File: src/rtl/sub_lab_pkg.sv
// Shared types for the subtractor-lab front end.
// Holds the sequencer state encoding and default datapath width.
package sub_lab_pkg;

  localparam int WIDTH = 4;

  typedef enum logic [1:0] {
    LOAD_A = 2'd0,
    LOAD_B = 2'd1,
    CALC   = 2'd2,
    SHOW   = 2'd3
  } seq_state_e;

endpackage

File: src/rtl/button_debouncer.sv
// Synchronizes and debounces a raw push-button.
// Ports: clk, rst_n, raw (async in), level (debounced), press (1-cycle rise pulse).
module button_debouncer #(
  parameter int SYNC_STAGES     = 2,
  parameter int DEBOUNCE_CYCLES = 250000
) (
  input  logic clk,
  input  logic rst_n,
  input  logic raw,
  output logic level,
  output logic press
);

  localparam int CW = $clog2(DEBOUNCE_CYCLES + 1);

  logic [SYNC_STAGES-1:0] sync_q, sync_d;
  logic [CW-1:0]          cnt_q, cnt_d;
  logic                   level_q, level_d;
  logic                   press_q, press_d;
  logic                   synced;

  assign synced = sync_q[SYNC_STAGES-1];

  always_comb begin
    sync_d  = SYNC_STAGES'({sync_q, raw});
    cnt_d   = cnt_q;
    level_d = level_q;
    // Any cycle of agreement restarts the stability count.
    if (synced != level_q) begin
      if (cnt_q == CW'(DEBOUNCE_CYCLES - 1)) begin
        cnt_d   = '0;
        level_d = ~level_q;
      end else begin
        cnt_d = cnt_q + CW'(1);
      end
    end else begin
      cnt_d = '0;
    end
    press_d = level_d & ~level_q;
  end

  always_ff @(posedge clk or negedge rst_n) begin
    if (!rst_n) begin
      sync_q  <= '0;
      cnt_q   <= '0;
      level_q <= 1'b0;
      press_q <= 1'b0;
    end else begin
      sync_q  <= sync_d;
      cnt_q   <= cnt_d;
      level_q <= level_d;
      press_q <= press_d;
    end
  end

  assign level = level_q;
  assign press = press_q;

endmodule

File: src/rtl/operand_sequencer.sv
// Captures A then B on Enter presses, feeds the adder, latches its result.
// Ports: sw/sub/enter in, Comp from adder; NumA/NumB/result/result_valid/state out.
module operand_sequencer #(
  parameter int WIDTH           = sub_lab_pkg::WIDTH,
  parameter int SYNC_STAGES     = 2,
  parameter int DEBOUNCE_CYCLES = 250000
) (
  input  logic             clk,
  input  logic             rst_n,
  input  logic [WIDTH-1:0] sw,
  input  logic             sub,
  input  logic             enter,
  input  logic [WIDTH-1:0] Comp,
  output logic [WIDTH-1:0] NumA,
  output logic [WIDTH-1:0] NumB,
  output logic [WIDTH-1:0] result,
  output logic             result_valid,
  output logic [1:0]       state
);

  import sub_lab_pkg::*;

  logic btn_level;
  logic btn_press;
  logic take;

  button_debouncer #(
    .SYNC_STAGES    (SYNC_STAGES),
    .DEBOUNCE_CYCLES(DEBOUNCE_CYCLES)
  ) u_btn (
    .clk  (clk),
    .rst_n(rst_n),
    .raw  (enter),
    .level(btn_level),
    .press(btn_press)
  );

  // A press is only honoured while the debounced level agrees with it.
  assign take = btn_press & btn_level;

  seq_state_e       state_q, state_d;
  logic [WIDTH-1:0] a_q, a_d;
  logic [WIDTH-1:0] b_q, b_d;
  logic             sub_q, sub_d;
  logic [WIDTH-1:0] result_q, result_d;
  logic             valid_q, valid_d;

  always_comb begin
    state_d  = state_q;
    a_d      = a_q;
    b_d      = b_q;
    sub_d    = sub_q;
    result_d = result_q;
    valid_d  = valid_q;
    unique case (state_q)
      LOAD_A: begin
        if (take) begin
          a_d     = sw;
          state_d = LOAD_B;
        end
      end
      LOAD_B: begin
        if (take) begin
          b_d     = sw;
          sub_d   = sub;
          state_d = CALC;
        end
      end
      // One cycle for NumB to settle through the adder; press ignored.
      CALC: begin
        result_d = Comp;
        valid_d  = 1'b1;
        state_d  = SHOW;
      end
      SHOW: begin
        if (take) begin
          valid_d = 1'b0;
          a_d     = '0;
          b_d     = '0;
          state_d = LOAD_A;
        end
      end
      default: state_d = LOAD_A;
    endcase
  end

  always_ff @(posedge clk or negedge rst_n) begin
    if (!rst_n) begin
      state_q  <= LOAD_A;
      a_q      <= '0;
      b_q      <= '0;
      sub_q    <= 1'b0;
      result_q <= '0;
      valid_q  <= 1'b0;
    end else begin
      state_q  <= state_d;
      a_q      <= a_d;
      b_q      <= b_d;
      sub_q    <= sub_d;
      result_q <= result_d;
      valid_q  <= valid_d;
    end
  end

  assign NumA         = a_q;
  assign NumB         = sub_q ? ~b_q : b_q;
  assign result       = result_q;
  assign result_valid = valid_q;
  assign state        = state_q;

endmodule

File: config.mk
export PLATFORM = asap7
export DESIGN_NAME = operand_sequencer
export DESIGN_NICKNAME = d
export VERILOG_FILES = /design/src/rtl/sub_lab_pkg.sv /design/src/rtl/button_debouncer.sv /design/src/rtl/operand_sequencer.sv
export SDC_FILE = /design/constraint.sdc
export NUM_CORES = 1
export LEC_CHECK = 0
export BUFFER_PORTS_ARGS = -buffer_cell BUFx2_ASAP7_75t_R
export CAP_MARGIN = 20
export CORE_UTILIZATION = 35
export CORNER = BC
export DETAILED_ROUTE_END_ITERATION = 7
export HOLD_SLACK_MARGIN = 5.0
export PLACE_DENSITY_LB_ADDON = 0.05
export SYNTH_ARGS = -nofsm -noshare
export SYNTH_HDL_FRONTEND = slang
export SYNTH_SLANG_ARGS = --single-unit
File: constraint.sdc
# times in ps, capacitances in fF
create_clock -name clk -period 315 [get_ports clk]
set_input_delay 31.5 -clock clk [delete_from_list [all_inputs] [get_ports clk]]
set_output_delay 31.5 -clock clk [all_outputs]
set_load 2 [all_outputs]
==> results of run 1 <==
## stage by stage
| step | worst slack (ps) | utilization |
|---|---|---|
| floorplan | 135 | - |
| global placement | 130 | 0.418 |
| detailed placement | 129 | 0.418 |
| CTS | 114 | 0.432 |
| global route | 107 | 0.432 |
| finish | 115 | 0.432 |
## where the power goes
group          leakage, µW  total, µW  switching, µW  internal, µW
clock network     0.000593        116           68.3          48.1
logic               0.0119       19.1           12.3          6.84
registers          0.00408        118           2.29           115
total               0.0166        253           82.8           170
## final cells by class
cell class	instances	area, µm²
fill	421	45.3
clock buffer	6	0.598
tap	66	1.92
timing repair buffer	31	2.26
multi-input combinational	116	12.7
clock inverter	2	0.190
inverter	18	0.787
sequential	38	14.4
tie	38	1.66
## worst reg2reg max path, delay by kind of cell (launching register included)
kind	cells	stage delay, ps
flops	1	60
simple gates	2	88
compound gates	2	31
## registers in the layout, summed over array words and instances (netlist names)
register,flops
u_btn.sync_q,2
b_q,4
sub_q,1
NumA,4
u_btn.press,1
u_btn.level,1
state,2
u_btn.cnt_q,18
result_valid,1
result,4
## kinds of logic (layout without fill, tap and decap cells)
family                 after synthesis  after routing
other                                1             38
AND/OR/NAND/NOR                     79             79
buffers and inverters               23             57
AO/OA/AOI/OAI                       28             28
XOR/XNOR                             9              9
flip-flops                          38             38
## metal layers
layer / global-route usage / vias to the layer above / wire, µm
M5: 0.0168 / 0 / 15
M7: 0 / - / 0
M2: 0.119 / 985 / 216
M6: 0 / 0 / 0
M1: - / 710 / -
M4: 0.0175 / 22 / 23
M3: 0.107 / 58 / 243
## worst min path at each step
| stage | from | end |
|---|---|---|
| 2_1_floorplan | rst_n | NumA[0] |
| 3_3_place_gp | u_btn.sync_q[0] | u_btn.sync_q[1] |
| 3_5_place_dp | u_btn.sync_q[0] | u_btn.sync_q[1] |
| 4_1_cts | enter | u_btn.sync_q[0] |
| 5_1_grt | enter | u_btn.sync_q[0] |
| 6_report | rst_n | b_q[2] |
## cell usage in the layout, fill, tap and decap left out, drive strengths merged, types with 3 or more instances in the layout
cell and instances:
DFFASRHQN 38, XNOR2 3, AOI21 10, OR2 5, OR3 9, AND3 16
AND2 6, NAND2 14, OR5 4, OA21 4, XOR2 6, AOI211 4
INV 20, AO21 4, AND4 6, BUF 37, NOR2 10, OAI21 3
NOR3 3, OR4 4, TIEHI 38
## repair_timing
item,4_1_cts,5_1_grt
endpoints found under the hold margin,4,0
hold buffers,5,0
setup buffers,0,0
==> results.json, run 1 <==
{
  "status": "complete, no violations",
  "drc": 0,
  "syn-instance-count": 178,
  "firstDrtPassIters": 3,
  "rows": 33,
  "routed_via_density": 5.63,
  "synth_xor_area_frac": 0.0510,
  "p_leak_uw": 0.0166,
  "post-route-period-util": 0.636,
  "ys_types": 31,
  "synthesis.area_um2": 28.3,
  "synth_top_cell_area_share": 0.509,
  "critPathMaxStageDelay_ps": 80,
  "irDropWorstVdd_v": 0.00199,
  "place_hpwl_um": 368,
  "relSlewSlack": 0.611,
  "cp_max_fo": 12,
  "drv_slew": 0,
  "p_per_area_mw_per_mm2": 7330,
  "htree_num_levels": 2,
  "cpMaxStageDelayCell": "DFFASRHQNx1",
  "synth_compound_area_frac": 0.125,
  "numCtsBuffers": 5,
  "place_area_um2": 33.4,
  "nets": 260,
  "cp-start-kind": "register",
  "die_h_um": 11.0,
  "setup_violations": 0,
  "ys.flop_type": "DFFASRHQNx1",
  "coreArea_um2": 79.9,
  "grt_pass1_vias": 1716,
  "clk_root_buffer_cell": "BUFx2",
  "period_minus_slack_ps": 200,
  "die-area_um2": 121,
  "fin_cells": 315,
  "drive_above_1_share": 0.285,
  "start_util": 0.355,
  "post-synth-top-count-cell": "DFFASRHQNx1",
  "crit_end": "state[1]",
  "vias": 1775,
  "dp_cells": 302,
  "path_class": "register to output pin",
  "grt.total_usage": 0.0533,
  "fin_skew_ps": 3.55,
  "design_area_um2": 34.5,
  "area_growth_pct": 22.0,
  "ys_top_cells_by_count": "DFFASRHQNx1, INVx1, AND3x1",
  "ant_nets": 0,
  "numClockSinks": 38,
  "fmax_ghz": 4.99,
  "synth-seq-cells": 38,
  "cp.depth": 2,
  "crit_path_end_kind": "output pin",
  "num_io_pins": 27,
  "startpoint": "state[1]",
  "path_clk_slew_ps": 29,
  "yosysSeqAreaShare": 0.509,
  "cts_tree": "done",
  "yosys_warnings": 1,
  "grt_pass1_wl_um": 819,
  "synth_comb_area_leader": "simple AND/OR/NAND/NOR gates",
  "rr_endpoint": "u_btn.cnt_q[16]",
  "reg2reg_from": "u_btn.cnt_q[0]",
  "synthTopCellsByArea": "DFFASRHQNx1, AND3x1, NAND2x1",
  "wl_um": 497,
  "async_reset_ff_frac": 1.00,
  "p_total_uw": 253,
  "cp_cell_sequence": "INVx1 -> BUFx2",
  "crit_buf_inv": 2,
  "port_buffers": 26,
  "fp.dieW_um": 11.0,
  "synth_fa_ha_area_frac": 0,
  "gp_congestion": 0.511,
  "cts_resized": 0,
  "r2r_slack_ps": 122,
  "grt-ovfl-total": 0,
  "max-cap-violations": 0,
  "drtIter0Drc": 24,
  "rsz0062_at_grt": "false",
  "synth_largest_area_cell": "DFFASRHQNx1",
  "reg2regPathDepth": 4,
  "crit_required_ps": 284,
  "clock_path_buffers": 2,
  "clock_latency_ps": 40,
  "synth.avg_cell_area_um2": 0.159,
  "hold_path.class": "input port to async pin",
  "tightest_slew_ps": 125,
  "tns_ps": 0,
  "crit_arrival_ps": 169,
  "routedWlPerCell_um": 1.58,
  "hold_viol": 0,
  "crit_family": "flip-flops",
  "fin_hold_ws_ps": 6.92,
  "diodes": 0,
  "yosys.area_share.simple": 0.273,
  "grt_max_degree": 39
}
(Power assumes the default switching activity.)
==> inputs of run 2 (changes only) <==
--- a/config.mk
+++ b/config.mk
@@ -5,6 +5,7 @@
 export SDC_FILE = /design/constraint.sdc
 export NUM_CORES = 1
 export LEC_CHECK = 0
+export ABC_AREA = 1
 export BUFFER_PORTS_ARGS = -buffer_cell BUFx2_ASAP7_75t_R
 export CAP_MARGIN = 20
 export CORE_UTILIZATION = 35
==> constraint.sdc (replaced) <==
# times in ps, capacitances in fF
create_clock -name clk -period 200 [get_ports clk]
set_input_delay 20 -clock clk [delete_from_list [all_inputs] [get_ports clk]]
set_output_delay 20 -clock clk [all_outputs]
set_load 2 [all_outputs]
==> run 2 against run 1 <==
Non-clock buffer count increased by 22. Highest routed layer unchanged. Via count grew 20%. Worst hold slack better by 4.8 ps. Critical endpoint is now u_btn.cnt_q[16].
==> results.json, run 2 <==
{
  "status": "complete, no violations",
  "port_buffers": 26,
  "p_leak_uw": 0.0181,
  "tightest_slew_ps": 124,
  "fillCellCount": 487,
  "post-place-ws_ps": 26.6,
  "layout_common_cells": "BUFx2, DFFASRHQNx1, TIEHIx1",
  "wl_um": 573,
  "hold_viol": 0,
  "path_class": "register to register",
  "setup_violations": 0,
  "drc": 0,
  "clk_root_buffer_cell": "BUFx2",
  "cp_max_fo": 9,
  "synthesis.area_um2": 31.8,
  "synth_top_cell_area_share": 0.453,
  "top_register": "u_btn.cnt_q",
  "rsz0062_at_grt": "false",
  "gp_congestion": 0.519,
  "coreArea_um2": 86.8,
  "fin_skew_ps": 3.72,
  "cts_resized": 0,
  "routed_via_density": 5.51,
  "post-route-period-util": 0.900,
  "yosys_warnings": 1,
  "firstDrtPassIters": 3,
  "die_h_um": 11.5,
  "drive_above_1_share": 0.289,
  "finish.utilization": 0.453,
  "max-cap-violations": 0,
  "synthTopCellsByArea": "DFFASRHQNx1, NOR2x1, NAND2x1",
  "clock_latency_ps": 39,
  "crit_required_ps": 235,
  "numCtsBuffers": 5,
  "postCtsSetupRepairBufs": 0,
  "crit_arrival_ps": 215,
  "drtIter0Drc": 19,
  "synth_largest_area_cell": "DFFASRHQNx1",
  "start_util": 0.366,
  "numClockSinks": 38,
  "grt-ovfl-total": 0,
  "synth.avg_cell_area_um2": 0.139,
  "fp.dieW_um": 11.5,
  "ys_top_cells_by_count": "DFFASRHQNx1, INVx1, NOR2x1",
  "path_clk_slew_ps": 26,
  "tns_ps": 0,
  "yosysSeqAreaShare": 0.453,
  "vias": 2126,
  "ant_nets": 0,
  "routedWlPerCell_um": 1.48,
  "largest_register_ff_count": 18,
  "nets": 330,
  "hold_path.class": "input port to async pin",
  "final_common_cell": "BUFx2",
  "grt.total_usage": 0.0560,
  "irDropWorstVdd_v": 0.00287,
  "relSlewSlack": 0.613,
  "die-area_um2": 133,
  "period_minus_slack_ps": 180,
  "diodes": 0,
  "rows": 34,
  "fin_ws_ps": 20.0,
  "regArea_um2": 14.4,
  "grt_max_degree": 39,
  "htree_num_levels": 2,
  "cts_hold_buffers": 22,
  "cts_tree": "done",
  "async_reset_ff_frac": 1.00,
  "cp-start-kind": "register",
  "grt_pass1_vias": 2006,
  "grt_pass1_wl_um": 958,
  "crit_path_end_kind": "register",
  "clock_path_buffers": 2,
  "num_io_pins": 27,
  "ys_types": 29,
  "ys.flop_type": "DFFASRHQNx1",
  "p_per_area_mw_per_mm2": 9090,
  "drv_slew": 0,
  "fmax_ghz": 5.56,
  "synth-seq-cells": 38,
  "post-synth-top-count-cell": "DFFASRHQNx1",
  "syn-instance-count": 228,
  "multi_input_area_um2": 14.9,
  "place_hpwl_um": 434,
  "area_growth_pct": 23.6
}
==> run 2: changes by cell type after synthesis, sizes merged, moves of 3 or more <==
cell	previous run	this run
AND4	6	1
AO21	4	15
AO22	0	4
AOI211	4	0
INV	18	38
NAND2	14	27
NAND3	1	4
NOR2	10	37
OR2	5	1
OR3	9	0
OR5	4	0
==> run 2: kinds of logic (layout without fill, tap and decap cells) <==
logic type,Yosys count,in the layout,synth area share
flops,38,38,0.453
buf+inv,45,98,0.0748
compound gates,37,37,0.124
other cells,1,38,0.00138
simple gates,100,100,0.311
xor+xnor,7,7,0.0353
==> run 2: final timing paths <==
path | slack, ps | from | cells past startpoint | end
max | 20 | u_btn.cnt_q[0] | 7 | u_btn.cnt_q[16]
min | 12 | rst_n | 2 | u_btn.cnt_q[9]
max reg2reg | 20 | u_btn.cnt_q[0] | 7 | u_btn.cnt_q[16]
min reg2reg | 33 | u_btn.sync_q[0] | 1 | u_btn.sync_q[1]
max in group asynchronous | 164 | rst_n | 2 | result[3]
min in group clk | 13 | sw[3] | 4 | NumA[3]
==> run 2: where the power goes <==
part	internal [µW]	total (µW)	switching, µW
logic	14.9	38.0	23.1
clock network	59.1	154	94.9
registers	162	165	2.96
total	236	357	121
==> run 2: through the flow <==
stage | hold WS (ps) | total power [µW] | std cells | instance area [µm²]
floorplan | 3.10 | 187 | 265 | 33.4
global placement | 21.1 | 200 | 357 | 37.1
detailed placement | 21.1 | 200 | 357 | 37.1
CTS | 11.6 | 363 | 386 | 39.3
global route | 10.5 | 372 | 386 | 39.3
finish | 11.7 | 357 | 386 | 39.3
==> run 2: worst max-delay path, cell delays in order, from the launching register on <==
cell and delay [ps]:
DFFASRHQNx1 56, NOR2x2 17, NAND2x2 23, NOR2x2 23, NAND2x2 18, NOR2x2 11, AOI21x1 14, NOR2x2 10
==> run 2: cell type report <==
class,count,share of cell area
multi-input combinational,144,0.380
clock inverter,1,0.00186
sequential,38,0.367
tie,38,0.0423
inverter,38,0.0442
timing repair buffer,53,0.100
tap,68,0.0505
clock buffer,6,0.0137
==> run 2: metal layers <==
| metal | track usage | vias to the layer above | routed length (µm) |
|---|---|---|---|
| M2 | 0.138 | 1185 | 258 |
| M3 | 0.104 | 67 | 268 |
| M6 | 0 | 0 | 0 |
| M5 | 0.0158 | 0 | 17 |
| M7 | 0 | - | 0 |
| M4 | 0.0182 | 22 | 28 |
| M1 | - | 852 | - |
